$ cat config.mk
export PLATFORM = ihp-sg13g2
export DESIGN_NAME = vend
export DESIGN_NICKNAME = d
export VERILOG_FILES = /design/src/rtl/vend_pkg.sv /design/src/rtl/vend_ssd_dec.sv /design/src/rtl/vend.sv
export SDC_FILE = /design/constraint.sdc
export NUM_CORES = 1
export LEC_CHECK = 0
export ABC_CLOCK_PERIOD_IN_PS = 1750
export BUFFER_PORTS_ARGS = -buffer_cell sg13g2_buf_2
export CAP_MARGIN = 10
export CORE_MARGIN = 18
export CORE_UTILIZATION = 50
export DETAILED_ROUTE_END_ITERATION = 7
export PLACE_DENSITY = 0.76
export SLEW_MARGIN = 0
export SYNTH_ARGS = -nofsm -noshare
export SYNTH_HDL_FRONTEND = slang
export SYNTH_SLANG_ARGS = --single-unit
$ cat constraint.sdc
create_clock -name clk -period 1.75 [get_ports clk]
set_input_delay 0.0875 -clock clk [delete_from_list [all_inputs] [get_ports clk]]
set_output_delay 0.0875 -clock clk [all_outputs]
set_load 0.02 [all_outputs]
$ cat src/rtl/vend_pkg.sv
// Shared types and constants for the vending controller.
package vend_pkg;

  // Controller states.
  typedef enum logic [1:0] {
    IDLE     = 2'd0,
    COLLECT  = 2'd1,
    DISPENSE = 2'd2
  } state_e;

  // Product latched at the first accepted coin.
  typedef enum logic [1:0] {
    PROD_NONE    = 2'd0,
    PROD_STAR    = 2'd1,
    PROD_STRAITS = 2'd2
  } product_e;

  // Coin codes as seen on the coin input.
  localparam logic [1:0] COIN_NONE = 2'b00;
  localparam logic [1:0] COIN_5C   = 2'b01;
  localparam logic [1:0] COIN_10C  = 2'b10;
  localparam logic [1:0] COIN_BAD  = 2'b11;

  // Prices in 5-cent units.
  localparam logic [2:0] STAR_PRICE    = 3'd3;
  localparam logic [2:0] STRAITS_PRICE = 3'd4;

  // Buzzer on-time in cycles, starting with the dispense cycle.
  localparam logic [1:0] BUZZ_CYCLES = 2'd3;

  // Segment pattern for digit 0, also the reset pattern.
  localparam logic [6:0] SSD_ZERO = 7'b0111111;

  // Value of a coin code in 5-cent units (0 for no coin / invalid code).
  function automatic logic [2:0] coin_units(input logic [1:0] code);
    logic [2:0] units;
    case (code)
      COIN_5C:  units = 3'd1;
      COIN_10C: units = 3'd2;
      default:  units = 3'd0;
    endcase
    return units;
  endfunction

  // Price of the latched product; with no product the price is
  // unreachable so a stray coin can never trigger a dispense.
  function automatic logic [2:0] price_of(input product_e prod);
    logic [2:0] price;
    case (prod)
      PROD_STAR:    price = STAR_PRICE;
      PROD_STRAITS: price = STRAITS_PRICE;
      default:      price = 3'd7;
    endcase
    return price;
  endfunction

endpackage

$ cat src/rtl/vend_ssd_dec.sv
// Combinational credit-digit to 7-segment decoder, segments {g,f,e,d,c,b,a}.
module vend_ssd_dec
  import vend_pkg::*;
(
  input  logic [2:0] digit_i,
  output logic [6:0] seg_o
);

  // Map credit 0..5 to its glyph; anything larger is blanked.
  always_comb begin
    seg_o = 7'b0000000;
    case (digit_i)
      3'd0:    seg_o = SSD_ZERO;
      3'd1:    seg_o = 7'b0000110;
      3'd2:    seg_o = 7'b1011011;
      3'd3:    seg_o = 7'b1001111;
      3'd4:    seg_o = 7'b1100110;
      3'd5:    seg_o = 7'b1101101;
      default: seg_o = 7'b0000000;
    endcase
  end

endmodule

$ cat src/rtl/vend.sv
// Two-product coin vending controller: credit accumulation, dispense,
// cancel/refund and error signalling, with every output registered.
module vend
  import vend_pkg::*;
(
  input  logic       clk,
  input  logic       rst,
  input  logic [1:0] in,
  input  logic       star_pb,
  input  logic       straits_pb,
  output logic       star_out,
  output logic       straits_out,
  output logic [6:0] ssd,
  output logic       green_led,
  output logic       red_led,
  output logic       buzzer
);

  state_e     state_q, state_d;
  product_e   prod_q, prod_d;
  logic [2:0] credit_q, credit_d;
  logic [1:0] buzz_cnt_q, buzz_cnt_d;
  logic       star_q, star_d;
  logic       straits_q, straits_d;
  logic       green_q, green_d;
  logic       red_q, red_d;
  logic       buzzer_q, buzzer_d;
  logic [6:0] ssd_q, ssd_d;

  logic       coin_valid;
  logic [2:0] coin_amt;
  logic [2:0] price;
  logic [3:0] credit_sum;
  logic       btn_held;

  assign coin_valid = (in == COIN_5C) || (in == COIN_10C);
  assign coin_amt   = coin_units(in);
  assign price      = price_of(prod_q);
  // One bit wider so the price comparison never wraps.
  assign credit_sum = {1'b0, credit_q} + {1'b0, coin_amt};
  assign btn_held   = (prod_q == PROD_STAR)    ? star_pb :
                      (prod_q == PROD_STRAITS) ? straits_pb : 1'b0;

  // The display follows the credit value that will be registered this edge.
  vend_ssd_dec u_ssd_dec (
    .digit_i (credit_d),
    .seg_o   (ssd_d)
  );

  // Next-state, credit and output decisions for the controller.
  always_comb begin
    state_d    = state_q;
    prod_d     = prod_q;
    credit_d   = credit_q;
    buzz_cnt_d = (buzz_cnt_q != 2'd0) ? (buzz_cnt_q - 2'd1) : 2'd0;
    star_d     = 1'b0;
    straits_d  = 1'b0;
    green_d    = 1'b0;
    red_d      = 1'b0;

    case (state_q)
      IDLE: begin
        if (in == COIN_BAD) begin
          red_d = 1'b1;
        end else if (coin_valid) begin
          // Only an unambiguous single selection starts a purchase.
          if (star_pb ^ straits_pb) begin
            prod_d   = star_pb ? PROD_STAR : PROD_STRAITS;
            credit_d = coin_amt;
            state_d  = COLLECT;
          end else begin
            red_d = 1'b1;
          end
        end else begin
          red_d = 1'b0;
        end
      end

      COLLECT: begin
        // A completing coin wins over a released button.
        if (coin_valid && (credit_sum >= {1'b0, price})) begin
          state_d    = DISPENSE;
          credit_d   = 3'd0;
          star_d     = (prod_q == PROD_STAR);
          straits_d  = (prod_q == PROD_STRAITS);
          green_d    = 1'b1;
          buzz_cnt_d = BUZZ_CYCLES;
        end else if (!btn_held) begin
          state_d  = IDLE;
          prod_d   = PROD_NONE;
          credit_d = 3'd0;
          red_d    = 1'b1;
        end else if (coin_valid) begin
          credit_d = credit_sum[2:0];
        end else if (in == COIN_BAD) begin
          red_d = 1'b1;
        end else begin
          red_d = 1'b0;
        end
      end

      DISPENSE: begin
        state_d  = IDLE;
        prod_d   = PROD_NONE;
        credit_d = 3'd0;
        if (in != COIN_NONE) begin
          red_d = 1'b1;
        end else begin
          red_d = 1'b0;
        end
      end

      default: begin
        state_d  = IDLE;
        prod_d   = PROD_NONE;
        credit_d = 3'd0;
      end
    endcase

    buzzer_d = (buzz_cnt_d != 2'd0);
  end

  // State, credit and registered outputs; reset aborts any transaction.
  always_ff @(posedge clk or negedge rst) begin
    if (!rst) begin
      state_q    <= IDLE;
      prod_q     <= PROD_NONE;
      credit_q   <= 3'd0;
      buzz_cnt_q <= 2'd0;
      star_q     <= 1'b0;
      straits_q  <= 1'b0;
      green_q    <= 1'b0;
      red_q      <= 1'b0;
      buzzer_q   <= 1'b0;
      ssd_q      <= SSD_ZERO;
    end else begin
      state_q    <= state_d;
      prod_q     <= prod_d;
      credit_q   <= credit_d;
      buzz_cnt_q <= buzz_cnt_d;
      star_q     <= star_d;
      straits_q  <= straits_d;
      green_q    <= green_d;
      red_q      <= red_d;
      buzzer_q   <= buzzer_d;
      ssd_q      <= ssd_d;
    end
  end

  assign star_out    = star_q;
  assign straits_out = straits_q;
  assign green_led   = green_q;
  assign red_led     = red_q;
  assign buzzer      = buzzer_q;
  assign ssd         = ssd_q;

endmodule

==> impl_metrics.tcl, run 1 <==
set metrics [dict create \
    cts-root-buf "buf_2" \
    die_w_um 98.8 \
    cts_made_buffers 5 \
    postRouteAntennaNets 0 \
    cts_htree_levels 2 \
    grt_overflow 0 \
    start_util_pct 52.3 \
    design.portCount 18 \
    slew_headroom_pct 88.6 \
    grt_pass1_wl_mm 5.33 \
    syn-num-nets 127 \
    grt_pass1_vias 850 \
    final_nets 154 \
    register_area_um2 980 \
    diodes 0 \
    grt_max_degree 9 \
    drv_fanout 0 \
    cp.arrival_ps 1490 \
    ys_seq_area_share_pct 49.7 \
    syn_area_um2 1970 \
    rsz0062_at_grt "no" \
    p_int_w 0.00102 \
    coreArea_um2 3770 \
    yosysWarnings 1 \
    power_w 0.00142 \
    switching_power_w 0.000397 \
    r2r_slack_ps 330 \
    syn_inst 121 \
    tightest_slew_ps 286 \
    status "complete, no violations" \
    p_seq_share_pct 58.1 \
    clkTransAtPathRegs_ps 60 \
    slew_viol_final 0 \
    clock_path_buffers 2 \
    peakVddDrop_mv 4.16 \
    tns_ps 0 \
    cp.required_ps 1820 \
    path_class "register to register" \
    clk_latency_ps 180 \
    crit_path_start "prod_q[1]" \
    num_vias 861 \
    fin_crit_sh_pct 81.1 \
    grt_usage_pct 4.95 \
    final_cells 146 \
    whs_ps 88.5 \
    nWellTaps 0 \
    core.rowCount 16 \
    power.share.clock_pct 10.2 \
    drtIter0Drc 30 \
    mostFrequentLayoutCell "buf_2" \
    drive_gt1_share_pct 24.7 \
    die-area_um2 9760 \
    synth.distinct_cells 29 \
    multi_input_area_um2 855 \
    worstSetupEndpointType "register" \
    p_leak_nw 110 \
    dpl.cell_count 141 \
    reg2regPathDepth 10 \
    hold_viol_final 0 \
    r2r-end "ssd[3]" \
    wire_per_inst_um 21.1 \
    gp_congestion 0.447 \
    synthToLayoutAreaGrowth_pct 9.57 \
    avgSynthCellArea_um2 16.3 \
    antenna_found_initial 0 \
    endpoint "ssd[3]" \
    cts.sinks 20 \
    mostFrequentLayoutCells "buf_2 (22), dfrbpq_1 (20), o21ai_1 (19), nor2_1 (13), inv_1 (12)" \
    pwr-share-comb_pct 31.7 \
    start_kind "register" \
    cts_setup_buffers 0 \
    maxCapViolCount 0 \
    netSwitchingFraction_pct 28.1 \
    ys_ff_latch 20 \
    port_buffers 17 \
    drt_first_pass_iters 4 \
    cts-resized-gates 0 \
    crit_fanout 7 \
    max_freq_mhz 705 \
    routed_wl_mm 3.08 \
    post-route-min-period_ps 1420 \
    setup_viol 0 \
    ctsHoldBuffers 0 \
    skew_ps 4.30 \
    p_per_area_nw_per_um2 655 \
    tritoncts "done" \
    fillers 211 \
    drc 0 \
    hpwl_mm 2.45 \
    r2r_start "prod_q[1]" \
    vias_per_cell 5.90 \
    hp-class "input pin to asynchronous set/reset pin" \
    die_y_um 98.8 \
]
==> sequential cells by signal (all words and copies together) (netlist names), 2 cells and up <==
register,flops
ssd,6
buzz_cnt_q,2
state_q,2
credit_q,3
prod_q,2
==> how the worst min path moves through the flow <==
| stage | from | to | slack [ps] | cells past startpoint |
|---|---|---|---|---|
| global placement | buzz_cnt_q[0] | buzz_cnt_q[0] | 260 | 1 |
| finish | rst | ssd[2] | 90 | 1 |
| detailed placement | buzz_cnt_q[0] | buzz_cnt_q[0] | 260 | 1 |
| CTS | rst | ssd[2] | 90 | 1 |
| global route | rst | ssd[2] | 80 | 1 |
| floorplan | star_pb | prod_q[1] | 170 | 1 |
==> final cells by class <==
class	count	share of cell area (%)
Sequential cell	20	45.3
Multi-Input combinational cell	84	39.5
Timing Repair Buffer	23	9.15
Inverter	14	3.86
Clock buffer	5	2.10
==> routing by layer <==
metal   wire length [µm]  global-route usage [%]  up-vias
Metal4                29                       0        0
Metal2              1840                    13.6      380
Metal1                 -                       -      468
Metal3              1220                    7.05       13
Metal5                 0                       0        -
==> synthesized netlist by cell type (all sizes together) <==
library cell   n  share of area [%]
a21o           4                2.8
a21oi          7                3.5
a221oi         1               0.74
a22oi          4                2.2
and2           2               0.92
buf            3                2.8
dfrbpq        20                 50
inv           14                4.2
nand2          7                2.9
nand2b         8                4.5
nand3          1               0.46
nand3b         4                2.6
nand4          1               0.55
nor2          13                4.8
nor2b          5                2.5
nor3           1               0.83
nor4           1                1.1
o21ai         19                8.7
or2            1               0.55
xnor2          3                2.2
xor2           2                1.5
==> critical path, stage by stage, from the launching register on <==
cell,delay (ps)
dfrbpq_1,210
buf_1,140
nand2b_2,150
nor2_1,50
nor4_2,200
o21ai_1,110
and2_1,90
a21o_2,160
inv_4,40
nand2_2,50
xnor2_1,100
==> power groups by stage <==
stage               logic [W]  registers (W)  clock network, W
CTS                  0.000449       0.000822          0.000149
global route         0.000503       0.000831          0.000165
floorplan            0.000349       0.000833                 0
global placement     0.000436       0.000830                 0
detailed placement   0.000447       0.000833                 0
finish               0.000448       0.000822          0.000145
==> kinds of logic after synthesis <==
family | Yosys count | share of synthesized area [%]
XOR/XNOR | 5 | 3.68
buffers and inverters | 17 | 6.99
AND/OR/NAND/NOR | 44 | 21.7
AO/OA/AOI/OAI | 35 | 17.9
flip-flops | 20 | 49.7
==> through the flow <==
| step | util [%] | area (µm²) | setup WS, ps |
|---|---|---|---|
| 6_report | 57.3 | 2160 | 331 |
| 2_1_floorplan | - | 1970 | 589 |
| 5_1_grt | 57.3 | 2160 | 219 |
| 3_3_place_gp | 56.1 | 2120 | 412 |
| 3_5_place_dp | 56.1 | 2120 | 367 |
| 4_1_cts | 57.3 | 2160 | 342 |
(Power assumes the default switching activity.)
==> inputs of run 2 (changes only) <==
--- a/config.mk
+++ b/config.mk
@@ -5,13 +5,14 @@
 export SDC_FILE = /design/constraint.sdc
 export NUM_CORES = 1
 export LEC_CHECK = 0
-export ABC_CLOCK_PERIOD_IN_PS = 1750
+export ABC_AREA = 1
+export ABC_CLOCK_PERIOD_IN_PS = 1300
 export BUFFER_PORTS_ARGS = -buffer_cell sg13g2_buf_2
 export CAP_MARGIN = 10
-export CORE_MARGIN = 18
-export CORE_UTILIZATION = 50
+export CORE_AREA = 18 18 81 84
 export DETAILED_ROUTE_END_ITERATION = 7
-export PLACE_DENSITY = 0.76
+export DIE_AREA = 0 0 99 102
+export PLACE_DENSITY = 0.74
 export SLEW_MARGIN = 0
 export SYNTH_ARGS = -nofsm -noshare
 export SYNTH_HDL_FRONTEND = slang
==> constraint.sdc (replaced) <==
create_clock -name clk -period 1.3 [get_ports clk]
set_input_delay 0.065 -clock clk [delete_from_list [all_inputs] [get_ports clk]]
set_output_delay 0.065 -clock clk [all_outputs]
set_load 0.02 [all_outputs]
==> run 2 against run 1 <==
  * Flip-flop and latch count stayed put
  * Highest routed layer unchanged
  * Total power up 34%
  * Die area up 3.4%
  * Largest cell class unchanged
  * Via count shrank 15%
  * First-iteration DRC count rose by 83%
  * Routed wire length down 11%
  * Worst setup slack worse by 290 ps
  * Synthesized cell count is 4.1% lower
  * Global-route usage fell by 0.74 points
  * Combinational power increased by 32%
  * Non-clock buffer count is 5 higher
  * Maximum frequency up 13%
==> impl_metrics.tcl, run 2 <==
set metrics [dict create \
    vias_per_cell 4.95 \
    postRouteAntennaNets 0 \
    metal4_wirelength_um 106 \
    rsz0062_at_grt "yes" \
    dpl.cell_count 135 \
    cts-root-buf "buf_2" \
    fin_util_pct 51.8 \
    die-area_um2 10100 \
    clkTransAtPathRegs_ps 60 \
    clock_path_buffers 2 \
    antenna_found_initial 0 \
    path_class "register to register" \
    power_w 0.00190 \
    ys_ff_latch 20 \
    syn_area_um2 1790 \
    grt_overflow 0 \
    cts.sinks 20 \
    synthTopCellsByCount "inv_1 (23), dfrbpq_1 (20), nand2_1 (12), nor2_1 (12), nand2_2 (10)" \
    synthFlopType "dfrbpq_1" \
    wl_metal2_mm 1.53 \
    slew_headroom_pct 90.6 \
    drtIter0Drc 55 \
    yosysMostFrequentCell "inv_1" \
    coreArea_um2 4010 \
    yosysWarnings 1 \
    grt_pass1_wl_mm 4.56 \
    mostFrequentLayoutCells "buf_2 (24), inv_1 (20), dfrbpq_1 (19), nor2_1 (12)" \
    syn_inst 116 \
    routed_wl_mm 2.75 \
    grt_pass1_vias 766 \
    port_buffers 17 \
    worstSetupEndpointType "register" \
    core.rowCount 17 \
    post-route-min-period_ps 1260 \
    status "complete, no violations" \
    gp_congestion 0.465 \
    cts_htree_levels 2 \
    skew_ps 5.04 \
    fin_crit_sh_pct 96.6 \
    hp-class "input pin to register" \
    p_leak_nw 130 \
    ys_seq_area_share_pct 54.7 \
    drive_gt1_share_pct 31.8 \
    yosys-top-cells-area "dfrbpq_1 (55%), inv_1 (7.0%), nand2_2 (6.1%)" \
    start_util_pct 44.7 \
    drv_fanout 0 \
    clk_latency_ps 190 \
    synthToLayoutAreaGrowth_pct 16.0 \
    largest_register_ffs 6 \
    nWellTaps 0 \
    slew_viol_final 0 \
    avgSynthCellArea_um2 15.4 \
    die_w_um 99 \
    setup_viol 0 \
    synth.distinct_cells 20 \
    p_per_area_nw_per_um2 915 \
    ctsHoldBuffers 0 \
    grt_usage_pct 4.21 \
    final_nets 156 \
    hpwl_mm 2.12 \
    peakVddDrop_mv 5.49 \
    crit_fanout 5 \
    drt_first_pass_iters 4 \
    start_kind "register" \
    tns_ps 0 \
    die_y_um 102 \
    synth_top_area_share_pct 54.7 \
    grt_max_degree 9 \
    tightest_slew_ps 236 \
    num_vias 732 \
    hold_viol_final 0 \
    synth_area_leader_cell "dfrbpq_1" \
    final_cells 148 \
    dr_wl_metal3_mm 1.10 \
    fillers 238 \
    cp.arrival_ps 1320 \
    cts_made_buffers 5 \
    max_freq_mhz 797 \
    maxCapViolCount 0 \
    syn-num-nets 122 \
    drc 0 \
    cp.required_ps 1360 \
    mostFrequentLayoutCell "buf_2" \
    design.portCount 18 \
    wire_per_inst_um 18.5 \
    diodes 0 \
    tritoncts "done" \
]
[run 2: metrics by stage]
stage | setup slack (ps) | cell area (µm²) | hold WS [ps]
finish | 44.7 | 2080 | 74.8
global route | -83.1 | 2080 | 63.1
CTS | 2.27 | 2020 | 63.6
detailed placement | 10.4 | 1960 | 266
global placement | 49.3 | 1960 | 256
floorplan | 166 | 1790 | 162
[run 2: worst paths after layout]
| kind | from | end | slack, ps | depth (start not counted) |
|---|---|---|---|---|
| worst max-delay path | credit_q[0] | ssd[3] | 40 | 13 |
| worst min-delay path | star_pb | prod_q[0] | 70 | 3 |
| worst min register to register | buzz_cnt_q[0] | buzz_cnt_q[0] | 300 | 1 |
| max in group asynchronous | rst | credit_q[1] | 910 | 2 |
| min in group asynchronous | rst | ssd[4] | 90 | 1 |
| worst max register to register | credit_q[0] | ssd[3] | 40 | 13 |
[run 2: worst max-delay path: stages (launching register included)]
cell and delay, ps:
dfrbpq_2 200, nand3_1 130, nand2_2 60, nand3_1 120, nand2_2 60, nand2_2 50
nand2_2 30, nand2_2 50, nand2_2 50, nand2_2 80, nor2_1 90, nor2b_2 90
inv_4 40, xnor2_1 80
[run 2: kinds of logic after synthesis]
family | count (synthesis) | synth area share (%)
and+or+nand+nor | 51 | 25.5
buffers and inverters | 26 | 8.61
DFF | 20 | 54.7
AOI/OAI and AO/OA | 15 | 7.90
xor gates and xnor gates | 4 | 3.24
[run 2: where the power goes]
part	total (W)	internal (W)	switching, W
clock network	0.000197	0.0000765	0.000120
logic	0.000592	0.000245	0.000346
registers	0.00111	0.00107	0.0000447
[run 2: final cells by class]
| cell class | count | area, µm² | share of cell area, % |
|---|---|---|---|
| Clock buffer | 5 | 45.4 | 2.18 |
| Inverter | 25 | 152 | 7.34 |
| Multi-Input combinational cell | 70 | 660 | 31.8 |
| Sequential cell | 20 | 982 | 47.2 |
| Timing Repair Buffer | 28 | 238 | 11.4 |
[run 2: metal layers]
metal | global-route usage [%] | vias up | part of all wire (%)
Metal5 | 0 | - | 0
Metal4 | 0.0470 | 0 | 3.9
Metal3 | 6.17 | 15 | 40
Metal2 | 11.1 | 287 | 56
Metal1 | - | 430 | -
[run 2: timing repair]
action	in CTS	in global routing
resized for setup	0	7
pin swaps	1	6
setup buffers	2	6
hold endpoints to repair	0	0
endpoints found under the setup margin	3	13
==> inputs of run 3 (changes only) <==
--- a/config.mk
+++ b/config.mk
@@ -13,6 +13,7 @@
 export DETAILED_ROUTE_END_ITERATION = 7
 export DIE_AREA = 0 0 99 102
 export PLACE_DENSITY = 0.74
+export SETUP_SLACK_MARGIN = 0.3
 export SLEW_MARGIN = 0
 export SYNTH_ARGS = -nofsm -noshare
 export SYNTH_HDL_FRONTEND = slang
==> run 3 against run 2 <==
  * Sequential power about the same
  * Combinational power rose by 9.5%
  * Flip-flop and latch count stayed put
  * Final cell count grew 7.4%
  * Total power grew 3.5%
  * Clock power increased by 3%
  * Critical path type unchanged
  * Via count increased by 14%
  * Count of clock-buffer cells in the layout stayed put
==> impl_metrics.tcl, run 3 (same netlist as run 2, synthesis figures left out) <==
set metrics [dict create \
    slew_headroom_pct 91.4 \
    fin_util_pct 54.2 \
    drt_first_pass_iters 4 \
    mostFrequentLayoutCells "buf_2 (25), inv_1 (20), dfrbpq_1 (19), buf_1 (19), nand2_2 (13)" \
    fin_crit_sh_pct 96.1 \
    grt_usage_pct 4.93 \
    vias_per_cell 5.27 \
    design.portCount 18 \
    grt_overflow 0 \
    grt_max_degree 9 \
    crit_fanout 5 \
    drv_fanout 0 \
    tritoncts "done" \
    cts_made_buffers 5 \
    grt_pass1_wl_mm 5.20 \
    die_y_um 102 \
    p_per_area_nw_per_um2 905 \
    gp_congestion 0.470 \
    cts-root-buf "buf_2" \
    peakVddDrop_mv 6.82 \
    final_nets 167 \
    maxCapViolCount 0 \
    drtIter0Drc 87 \
    coreArea_um2 4010 \
    clkTransAtPathRegs_ps 60 \
    clk_latency_ps 200 \
    routed_wl_mm 3.15 \
    cts_htree_levels 2 \
    p_leak_nw 123 \
    path_class "register to register" \
    slew_viol_final 0 \
    cp.arrival_ps 1340 \
    worstSetupEndpointType "register" \
    die-area_um2 10100 \
    status "complete, no violations" \
    mostFrequentLayoutCell "buf_2" \
    clock_path_buffers 2 \
    ctsHoldBuffers 0 \
    rsz0062_at_grt "yes" \
    max_freq_mhz 801 \
    hpwl_mm 2.25 \
    start_kind "register" \
    largest_register_ffs 6 \
    hold_viol_final 0 \
    hp-class "input pin to register" \
    cp.required_ps 1390 \
    drc 0 \
    synthToLayoutAreaGrowth_pct 21.4 \
    cts.sinks 20 \
    diodes 0 \
    setup_viol 0 \
    drive_gt1_share_pct 32.7 \
    core.rowCount 17 \
    num_vias 838 \
    antenna_found_initial 0 \
    die_w_um 99 \
    grt_pass1_vias 836 \
    r2r_slack_ps 50 \
    skew_ps 2.75 \
    wire_per_inst_um 19.8 \
    nWellTaps 0 \
    post-route-min-period_ps 1250 \
    tightest_slew_ps 215 \
    whs_ps 75.9 \
    postRouteAntennaNets 0 \
    port_buffers 17 \
    start_util_pct 44.7 \
]
-- run 3: what timing repair did --
item                                    in CTS  in global routing
pin swaps                                    4                  7
endpoints found under the setup margin      18                 20
resized for setup                            5                  5
setup buffers                               11                  8
-- run 3: layout make-up --
cell class,count,area [µm²]
clock buffers,5,45.4
fillers,239,1840
flip-flops and latches,20,982
repair buffers,39,319
inverters,25,152
multi-input cells,70,675
-- run 3: final timing paths --
kind / depth (start not counted) / from / endpoint
max: 14 / credit_q[0] / ssd[4]
min reg2reg: 1 / buzz_cnt_q[0] / buzz_cnt_q[0]
min: 3 / star_pb / prod_q[0]
max in group asynchronous: 2 / rst / red_led
min in group asynchronous: 1 / rst / ssd[1]
max reg2reg: 14 / credit_q[0] / ssd[4]
-- run 3: metrics by stage --
| stage | total power [W] | instances | setup TNS, ps | setup WS [ps] | area (µm²) |
|---|---|---|---|---|---|
| 6_report | 0.00197 | 159 | 0 | 50.9 | 2170 |
| 2_1_floorplan | 0.00152 | 116 | 0 | 178 | 1800 |
| 4_1_cts | 0.00193 | 151 | 0 | 74.0 | 2100 |
| 5_1_grt | 0.00210 | 159 | -451 | -58.6 | 2170 |
| 3_5_place_dp | 0.00170 | 135 | 0 | 8.58 | 1970 |
| 3_3_place_gp | 0.00167 | 135 | 0 | 60.2 | 1970 |
-- run 3: power breakdown --
part           switching, W  internal (W)
sequential        0.0000496       0.00107
combinational      0.000379      0.000269
clock              0.000126     0.0000763
total              0.000554       0.00141
-- run 3: worst max-delay path, cell delays in order, from the launching register on --
cell      delay (ps)
dfrbpq_2         200
nand3_1          100
nand2_2           60
nand2_2           60
nand2_2           50
nand2_2           60
nand2_2           40
nand2_2           40
nand2_2           30
nand2_2           70
nand2_2           70
nor2_2            40
nor2b_2          150
buf_1            120
nand2_2           40
-- run 3: per-layer routing --
metal	global-route usage, %	wire [µm]	up-vias
Metal5	0	0	-
Metal1	-	-	454
Metal3	6.61	1160	29
Metal4	0.329	137	0
Metal2	13.5	1850	355
